[config.mk]
export PLATFORM = ihp-sg13g2
export DESIGN_NAME = traffic_conflict_monitor
export DESIGN_NICKNAME = d
export VERILOG_FILES = /design/src/rtl/traffic_pkg.sv /design/src/rtl/lamp_seq_check.sv /design/src/rtl/traffic_conflict_monitor.sv
export SDC_FILE = /design/constraint.sdc
export NUM_CORES = 1
export LEC_CHECK = 0
export ABC_AREA = 1
export BUFFER_PORTS_ARGS = -buffer_cell sg13g2_buf_2
export CORE_UTILIZATION = 65
export DETAILED_ROUTE_END_ITERATION = 8
export GPL_TIMING_DRIVEN = 0
export PLACE_DENSITY = 0.89
export SLEW_MARGIN = 20
export SYNTH_ARGS = -nofsm -noshare
export SYNTH_HDL_FRONTEND = slang
export SYNTH_SLANG_ARGS = --single-unit
[constraint.sdc]
create_clock -name clk -period 5.85 [get_ports clk]
set_input_delay 0.8775 -clock clk [delete_from_list [all_inputs] [get_ports clk]]
set_output_delay 0.8775 -clock clk [all_outputs]
set_load 0.1 [all_outputs]
[src/rtl/traffic_pkg.sv]
// Shared lamp encodings, fault codes and monitor states for the traffic-light safety stage.
package traffic_pkg;

    localparam logic [2:0] LED_RED = 3'b100;
    localparam logic [2:0] LED_GRN = 3'b010;
    localparam logic [2:0] LED_YEL = 3'b001;
    localparam logic [2:0] LED_OFF = 3'b000;

    typedef enum logic [2:0] {
        FC_NONE  = 3'd0,
        FC_ENC   = 3'd1,
        FC_CONF  = 3'd2,
        FC_SKIP  = 3'd3,
        FC_STUCK = 3'd4
    } fault_code_e;

    typedef enum logic [1:0] {
        MON     = 2'd0,
        FLASH   = 2'd1,
        RECOVER = 2'd2
    } mon_state_e;

    typedef logic [31:0] cnt_t;

    function automatic logic is_legal(input logic [2:0] code);
        return (code == LED_RED) || (code == LED_GRN) || (code == LED_YEL);
    endfunction

endpackage

[src/rtl/lamp_seq_check.sv]
// Per-lamp checker: remembers last cycle's code and flags bad encodings and green->red skips.
module lamp_seq_check
    import traffic_pkg::*;
(
    input  logic       clk,
    input  logic       rst_n,
    input  logic [2:0] code_i,
    output logic       is_green_o,
    output logic       is_red_o,
    output logic       bad_enc_o,
    output logic       skip_yel_o,
    output logic       changed_o
);

    logic [2:0] prev_q;

    // NOTE: sequential state uses non-blocking assignment so every flop samples pre-edge values.
    always_ff @(posedge clk) begin
        if (!rst_n) prev_q <= LED_RED;
        else        prev_q <= code_i;
    end

    assign is_green_o = (code_i == LED_GRN);
    assign is_red_o   = (code_i == LED_RED);
    assign bad_enc_o  = !is_legal(code_i);
    assign skip_yel_o = (prev_q == LED_GRN) && (code_i == LED_RED);
    assign changed_o  = (code_i != prev_q);

endmodule

[src/rtl/traffic_conflict_monitor.sv]
// Safety stage behind the street-light FSM: registered lamp pass-through, fault detection,
// flashing-red override until an operator clear, then a short solid-red recovery.
module traffic_conflict_monitor
    import traffic_pkg::*;
#(
    parameter int unsigned FILT_CYC    = 4,
    parameter int unsigned STUCK_CYC   = 200_000_000,
    parameter int unsigned BLINK_HALF  = 8_388_608,
    parameter int unsigned RECOVER_CYC = 16
) (
    input  logic       clk,
    input  logic       rst_n,
    input  logic [2:0] led_n_in,
    input  logic [2:0] led_e_in,
    input  logic [2:0] led_s_in,
    input  logic [2:0] led_w_in,
    input  logic [2:0] led_walk_in,
    input  logic       clear_fault,
    output logic [2:0] lamp_n,
    output logic [2:0] lamp_e,
    output logic [2:0] lamp_s,
    output logic [2:0] lamp_w,
    output logic [2:0] lamp_walk,
    output logic       fault,
    output logic [2:0] fault_code
);

    localparam int NLAMP = 5;  // 0..3 = N/E/S/W roads, 4 = walk

    logic [2:0]       code_in [NLAMP];
    logic [2:0]       lamp_q  [NLAMP];
    logic [NLAMP-1:0] is_green, is_red, bad_enc, skip_yel, changed;

    assign code_in[0] = led_n_in;
    assign code_in[1] = led_e_in;
    assign code_in[2] = led_s_in;
    assign code_in[3] = led_w_in;
    assign code_in[4] = led_walk_in;

    for (genvar i = 0; i < NLAMP; i++) begin : g_lamp
        lamp_seq_check u_chk (
            .clk        (clk),
            .rst_n      (rst_n),
            .code_i     (code_in[i]),
            .is_green_o (is_green[i]),
            .is_red_o   (is_red[i]),
            .bad_enc_o  (bad_enc[i]),
            .skip_yel_o (skip_yel[i]),
            .changed_o  (changed[i])
        );
    end

    logic v1, v2, v3, rearm;
    logic v1_fire, v2_fire, v4_fire;
    cnt_t enc_cnt_q, enc_cnt_d, conf_cnt_q, conf_cnt_d, stuck_cnt_q, stuck_cnt_d;
    cnt_t blink_cnt_q, rec_cnt_q;
    logic blink_off_q, fault_q;
    mon_state_e  state_q;
    fault_code_e fault_code_q, fire_code;

    assign v1 = |bad_enc;
    assign v2 = ($countones(is_green[3:0]) > 1) || (is_green[4] && !(&is_red[3:0]));
    assign v3 = |skip_yel;

    // A persistence filter fires on the cycle its counter would reach the threshold.
    assign v1_fire = v1 && (enc_cnt_q  >= FILT_CYC - 1);
    assign v2_fire = v2 && (conf_cnt_q >= FILT_CYC - 1);
    assign v4_fire = !(|changed) && (stuck_cnt_q >= STUCK_CYC - 1);
    assign rearm   = (state_q == FLASH) && clear_fault && !v1 && !v2 && !v3;

    // NOTE: every combinational output gets a default first so no latch is inferred.
    always_comb begin
        fire_code   = FC_NONE;
        enc_cnt_d   = 32'd0;
        conf_cnt_d  = 32'd0;
        stuck_cnt_d = 32'd0;
        if      (v1_fire) fire_code = FC_ENC;
        else if (v2_fire) fire_code = FC_CONF;
        else if (v3)      fire_code = FC_SKIP;
        else if (v4_fire) fire_code = FC_STUCK;
        if (v1) enc_cnt_d  = (enc_cnt_q  == FILT_CYC)  ? enc_cnt_q  : enc_cnt_q  + 32'd1;
        if (v2) conf_cnt_d = (conf_cnt_q == FILT_CYC)  ? conf_cnt_q : conf_cnt_q + 32'd1;
        if (!rearm && !(|changed))
            stuck_cnt_d = (stuck_cnt_q == STUCK_CYC) ? stuck_cnt_q : stuck_cnt_q + 32'd1;
    end

    always_ff @(posedge clk) begin
        if (!rst_n) begin
            enc_cnt_q   <= 32'd0;
            conf_cnt_q  <= 32'd0;
            stuck_cnt_q <= 32'd0;
        end else begin
            enc_cnt_q   <= enc_cnt_d;
            conf_cnt_q  <= conf_cnt_d;
            stuck_cnt_q <= stuck_cnt_d;
        end
    end

    always_ff @(posedge clk) begin
        if (!rst_n) begin
            state_q      <= MON;
            fault_q      <= 1'b0;
            fault_code_q <= FC_NONE;
            blink_cnt_q  <= 32'd0;
            blink_off_q  <= 1'b0;
            rec_cnt_q    <= 32'd0;
            for (int i = 0; i < NLAMP; i++) lamp_q[i] <= LED_RED;
        end else if (state_q != FLASH && fire_code != FC_NONE) begin
            // A new fault pre-empts both pass-through and an unfinished recovery.
            state_q      <= FLASH;
            fault_q      <= 1'b1;
            fault_code_q <= fire_code;
            blink_cnt_q  <= 32'd0;
            blink_off_q  <= 1'b0;
            for (int i = 0; i < NLAMP; i++) lamp_q[i] <= LED_RED;
        end else begin
            unique case (state_q)
                MON: begin
                    for (int i = 0; i < NLAMP; i++) lamp_q[i] <= code_in[i];
                end
                FLASH: begin
                    if (rearm) begin
                        state_q   <= RECOVER;
                        rec_cnt_q <= 32'd0;
                        for (int i = 0; i < NLAMP; i++) lamp_q[i] <= LED_RED;
                    end else if (blink_cnt_q == BLINK_HALF - 1) begin
                        blink_cnt_q <= 32'd0;
                        blink_off_q <= !blink_off_q;
                        for (int i = 0; i < 4; i++) lamp_q[i] <= blink_off_q ? LED_RED : LED_OFF;
                    end else begin
                        blink_cnt_q <= blink_cnt_q + 32'd1;
                    end
                end
                RECOVER: begin
                    if (rec_cnt_q == RECOVER_CYC - 1) begin
                        state_q      <= MON;
                        fault_q      <= 1'b0;
                        fault_code_q <= FC_NONE;
                        for (int i = 0; i < NLAMP; i++) lamp_q[i] <= code_in[i];
                    end else begin
                        rec_cnt_q <= rec_cnt_q + 32'd1;
                    end
                end
                default: state_q <= MON;
            endcase
        end
    end

    assign lamp_n     = lamp_q[0];
    assign lamp_e     = lamp_q[1];
    assign lamp_s     = lamp_q[2];
    assign lamp_w     = lamp_q[3];
    assign lamp_walk  = lamp_q[4];
    assign fault      = fault_q;
    assign fault_code = fault_code_q;

endmodule

# Word level (Yosys, flattened, before mapping)
# Memory sizes are Yosys's and may differ from the RTL's.
# Cells that the tools add are included.
[classes] n_addsub=8 n_lt_le_gt_ge=4 eq_ne=39 muxes=67 bitwise=28 reduce_logical=57
[op_table] operator="32-bit by 1-bit adder with 32-bit output, second input constant" count=5
[op_table] operator="3-bit 2-to-1 mux" count=32
[op_table] operator="32-bit 2-to-1 mux" count=3
[op_table] operator="32-bit by 3-bit equality test with 1-bit output, second input constant" count=2
[op_table] operator="32-bit by 2-bit greater-or-equal comparator with 1-bit output, second input constant" count=2
[op_table] operator="32-bit case mux with 2 select lines" count=1
[op_table] operator="32-bit by 23-bit equality test with 1-bit output, second input constant" count=1
[op_table] operator="32-bit by 28-bit equality test with 1-bit output, second input constant" count=1
[op_table] operator="32-bit by 4-bit equality test with 1-bit output, second input constant" count=1
[op_table] operator="32-bit by 28-bit greater-or-equal comparator with 1-bit output, second input constant" count=1
[op_table] operator="3-bit by 2-bit equality test with 1-bit output, second input constant" count=10
[op_table] operator="1-bit 2-to-1 mux" count=28
[op_table] operator="1-bit bitwise OR" count=24
[op_table] operator="3-bit by 1-bit equality test with 1-bit output, second input constant" count=5
[op_table] operator="3-bit equality test, second input constant" count=5
[op_table] operator="1-bit logical AND" count=15
[op_table] operator="3-bit != test" count=5
[op_table] operator="5-bit OR reduction" count=3
[op_table] operator="1-bit logical NOT" count=12
[op_table] operator="1-bit logical OR" count=11
[op_table] operator="2-bit AND reduction" count=5
[op_table] operator="3-bit AND reduction" count=3
[op_table] operator="2-bit != test, second input constant" count=4
[op_table] operator="4-bit AND reduction" count=2
[op_table] operator="other kinds (15)" count=22
[totals] regBits=182 mem_bits_rw=15 input_bits=18 output_inout_bits=19 word_cells=219 n_memories=1
[mem_list] memory="lamp_q" depth=5 width=3 read_ports=5 rd_ports_with_merged_regs=0 write_ports=5 line_no="traffic_conflict_monitor.sv:31" rtl="logic [2:0] lamp_q [NLAMP];"

# Depth between registers and ports, before layout
[depth] word_depth=18 mapped_depth=24 mapped_depth_nobuf=24

# Modules after synthesis
# A second synthesis with hierarchy kept.
[unflattened] cells_unflattened=1220 area_unflattened_um2=18069.4
[by_module_without_submodules] mod="traffic_conflict_monitor" n_inst=1 cells_per_inst=1105 area_per_inst_um2=16391.1 seq_area_each_um2=8916.0
[by_module_without_submodules] mod="lamp_seq_check" n_inst=5 cells_per_inst=23 area_per_inst_um2=335.7 seq_area_each_um2=147.0

# Worst setup path after synthesis
# OpenSTA, ideal clock, no wires.
[synth_timing] kind="input -> register" start="input led_e_in[1]" end="memory lamp_q[3][2], in the netlist lamp_q[0][11]" setup_ns=0.121 arrival_ns=2.605 required_ns=5.729 path_slack_ns=3.125 path_stages=22 n_path_buf=0 cell_sequence="inv_1 -> nand3_1 -> nor4_1 -> nor2b_1 -> nand4_1 -> nor3_1 -> nand2_2 -> nand2_2 -> nor2_2 -> nand2_2 -> nor3_1 -> nand2_1 -> nor2_1 -> nand2_2 -> nor2_1 -> nand2_2 -> inv_1 -> nand2_2 -> nand2_1 -> nand2_2 -> nor2_1 -> nor2_1"
[synth_lines] item="start: declaration" line_no="traffic_conflict_monitor.sv:14" rtl="input logic [2:0] led_e_in,"
[synth_lines] item="end: declaration" line_no="traffic_conflict_monitor.sv:31"

==> results.sh <==
export IMPL_status="finished, violations left"
export IMPL_violations="max-fanout violations"
export IMPL_synthTopCellsByCount="dfrbpq_1, inv_1, nor2_1"
export IMPL_synth_flop_cell="dfrbpq_1"
export IMPL_antenna_found_initial=0
export IMPL_worst_pin_slew_ns=0.358
export IMPL_drv_slew=0
export IMPL_grt_pass1_vias=8289
export IMPL_p_leak_nw=467
export IMPL_num_vias=8401
export IMPL_clock_path_buffers=3
export IMPL_start_util=0.663
export IMPL_first_pass_iters=4
export IMPL_multi_input_area_sq_um=6880
export IMPL_root_buffer="buf_8"
export IMPL_cts_setup_buffers=0
export IMPL_io_pins=37
export IMPL_crit_top_cell="nand2_2"
export IMPL_synth_xor_area_share=0.00982
export IMPL_cts_made_buffers=49
export IMPL_final_setup_viol_count=0
export IMPL_ir_drop_mv=2.12
export IMPL_dieArea_sq_um=40100
export IMPL_yosys_area_share_simple=0.335
export IMPL_drc=0
export IMPL_path_class="input pin to register"
export IMPL_regArea_sq_um=9650
export IMPL_max_stage_delay_ns=0.19
export IMPL_crit_path_cell_trace="buf_2 > inv_1 > nor3_1 > nand3_1 > nor2b_1 > nand4_1 > nor3_1 > nand2_2 > nand2_2 > nor2_2 > nand2_2 > nor3_1 > nand2_1 > nor2_1 > nand2_2 > nor2_1 > nand2_2 > inv_1 > nand2_2 > nand2_1 > nand2_2 > nor2_1 > nor2_1"
export IMPL_finClkSkew_ns=0.00938
export IMPL_start_kind="input pin"
export IMPL_wl_metal3_um=12200
export IMPL_crit_family="simple AND/OR/NAND/NOR gates"
export IMPL_coreArea_sq_um=26800
export IMPL_routed_wl_um=30600
export IMPL_ys_seq_area_frac=0.544
export IMPL_clock_latency_ns=0.38
export IMPL_cp_num_buf_inv=3
export IMPL_yosysTopAreaCellShare=0.544
export IMPL_fillers=1104
export IMPL_clkTransAtPathRegs_ns=0.03
export IMPL_cts_resized=0
export IMPL_grt_pass1_wl_um=50200
export IMPL_dp_hpwl_um=23100
export IMPL_required_ns=6.11
export IMPL_netlist_area_sq_um=17700
export IMPL_vias_per_cell=5.68
export IMPL_grt_usage=0.105
export IMPL_ys_ff_latch=197
export IMPL_drv_fanout=1
export IMPL_fp_dieW_um=200
export IMPL_nets=1495
export IMPL_ys_top_cells_by_area="dfrbpq_1, nor3_1, nor2_1"
export IMPL_dieHeight_um=200
export IMPL_cts_hold_buf=0
export IMPL_min_path_type="register to register"
export IMPL_fmax_mhz=319
export IMPL_fin_setup_tns_ns=0
export IMPL_wl_metal4_um=1820
export IMPL_hold_violations=0
export IMPL_synth_comb_area_leader="simple AND/OR/NAND/NOR gates"
export IMPL_syn_inst=1175
export IMPL_routedLengthmetal2_um=16600
export IMPL_fin_crit_ns=3.13
export IMPL_grt_max_degree=17
export IMPL_p_per_area_nw_per_um2=152
export IMPL_grt_overflow=0
export IMPL_cp_max_fo=8
export IMPL_htree_levels=5
export IMPL_place_congestion=0.495
export IMPL_synth_distinct_cells=31
export IMPL_maxCapViolations=0
export IMPL_finalHoldWorstSlack_ns=0.275
export IMPL_wl_per_cell_um=20.7
export IMPL_synth_compound_area_frac=0.0435
export IMPL_slowest_stage="nor3_1"
export IMPL_arrival_ns=3.39
export IMPL_portBuffers=33
export IMPL_synth_area_leader_cell="dfrbpq_1"
export IMPL_rsz0062_at_grt="no"
export IMPL_fin_crit_sh=0.535
export IMPL_muxShareOfSynthArea=0
export IMPL_syn_to_final_growth_pct=19.2
export IMPL_cts_sinks=197
export IMPL_cts_tree="built"
export IMPL_endpoint_kind="register"
export IMPL_ys_warnings_count=1
export IMPL_final_layout_size_suffix_gt1_frac=0.0919
export IMPL_tapCellCount=0
export IMPL_power_mw=3.21
export IMPL_insertedDiodeCount=0
export IMPL_num_rows=43
export IMPL_drt_iter0_drc=560
export IMPL_drtAntennaViolNets=0
export IMPL_yosysMostFrequentCell="dfrbpq_1"
export IMPL_syn_avg_cell_area_sq_um=15.1
export IMPL_slew_headroom=0.857
==> final timing paths <==
kind | startpoint | to | slack (ns) | depth (start not counted)
max | led_n_in[2] | lamp_q[0][11] | 2.72 | 23
min | stuck_cnt_q[0] | stuck_cnt_q[0] | 0.27 | 1
max reg2reg | stuck_cnt_q[0] | stuck_cnt_q[31] | 3.16 | 24
min reg2reg | stuck_cnt_q[0] | stuck_cnt_q[0] | 0.27 | 1
==> metrics by stage <==
stage          utilization  instance area [sq um]  cells  setup WS, ns
2_1_floorplan            -                  19200   1371          3.12
3_3_place_gp         0.727                  19500   1404          2.51
3_5_place_dp         0.733                  19600   1426          2.39
4_1_cts              0.790                  21200   1480          2.77
5_1_grt              0.790                  21200   1480          2.44
6_report             0.790                  21200   1480          2.72
==> state kept, by name, summed over array words and instances (netlist names) <==
name	cells
blink_cnt_q	32
blink_off_q	1
conf_cnt_q	32
enc_cnt_q	32
fault	1
fault_code	3
g_lamp.u_chk.prev_q	15
lamp_q	15
rec_cnt_q	32
state_q	2
stuck_cnt_q	32
==> area by class of cell <==
class	count	share of cell area
sequential	197	0.456
clock inverter	5	0.00129
multi-input combinational	766	0.325
timing repair buffer	55	0.0217
buffer	25	0.00866
tie	197	0.0676
inverter	186	0.0482
clock buffer	49	0.0711
==> cells in the final DEF, fill, tap and decap left out, drive strengths merged <==
| cell type | synthesis | layout |
|---|---|---|
| and2 | 10 | 10 |
| buf | 25 | 129 |
| nor2 | 192 | 192 |
| a21oi | 34 | 34 |
| a221oi | 7 | 7 |
| nor2b | 30 | 30 |
| o21ai | 31 | 31 |
| nand4 | 30 | 30 |
| xnor2 | 12 | 12 |
| a22oi | 5 | 5 |
| tiehi | 1 | 197 |
| nand2b | 7 | 7 |
| dfrbpq | 197 | 197 |
| nor4 | 35 | 35 |
| a21o | 2 | 2 |
| nand2 | 137 | 137 |
| inv | 186 | 191 |
| nand3 | 48 | 48 |
| or4 | 3 | 3 |
| or3 | 1 | 1 |
| nor3 | 170 | 170 |
| nand3b | 6 | 6 |
| and3 | 6 | 6 |
==> worst register-to-register path: stages (launching register included) <==
cell and delay [ns]:
dfrbpq_1 0.19, nand2_1 0.12, nor3_1 0.18, nand2_2 0.08, nor2b_2 0.09, nand2_2 0.07, nor2b_2 0.08, nand2_2 0.06
nor2_2 0.09, inv_2 0.04, nor2_2 0.08, inv_2 0.04, nor2_2 0.08, inv_2 0.06, nor2_2 0.09, nand3_1 0.17
nor2_2 0.14, nand2_2 0.08, nor2_2 0.10, nand3_1 0.17, nor2_2 0.11, nand3_1 0.18, nor2b_2 0.11, nand2_1 0.08
nor2b_1 0.08
==> layer usage <==
metal   GRT usage  vias up  share of wire
Metal1          -     4421              -
Metal2      0.278     3638           0.54
Metal3      0.151      340           0.40
Metal4    0.00376        2          0.059
Metal5          0        -        0.00055
==> logic make-up after synthesis <==
kind of cell | after synthesis
XOR/XNOR | 12
flip-flops | 197
AND/OR/NAND/NOR | 675
other | 1
AO/OA/AOI/OAI | 79
buffers and inverters | 211
==> report_power, final <==
part,switching [mW],total (mW),internal (mW)
clock network,0.402,1.22,0.814
registers,0.00923,1.85,1.84
logic,0.111,0.140,0.0288
(Power assumes the default switching activity.)
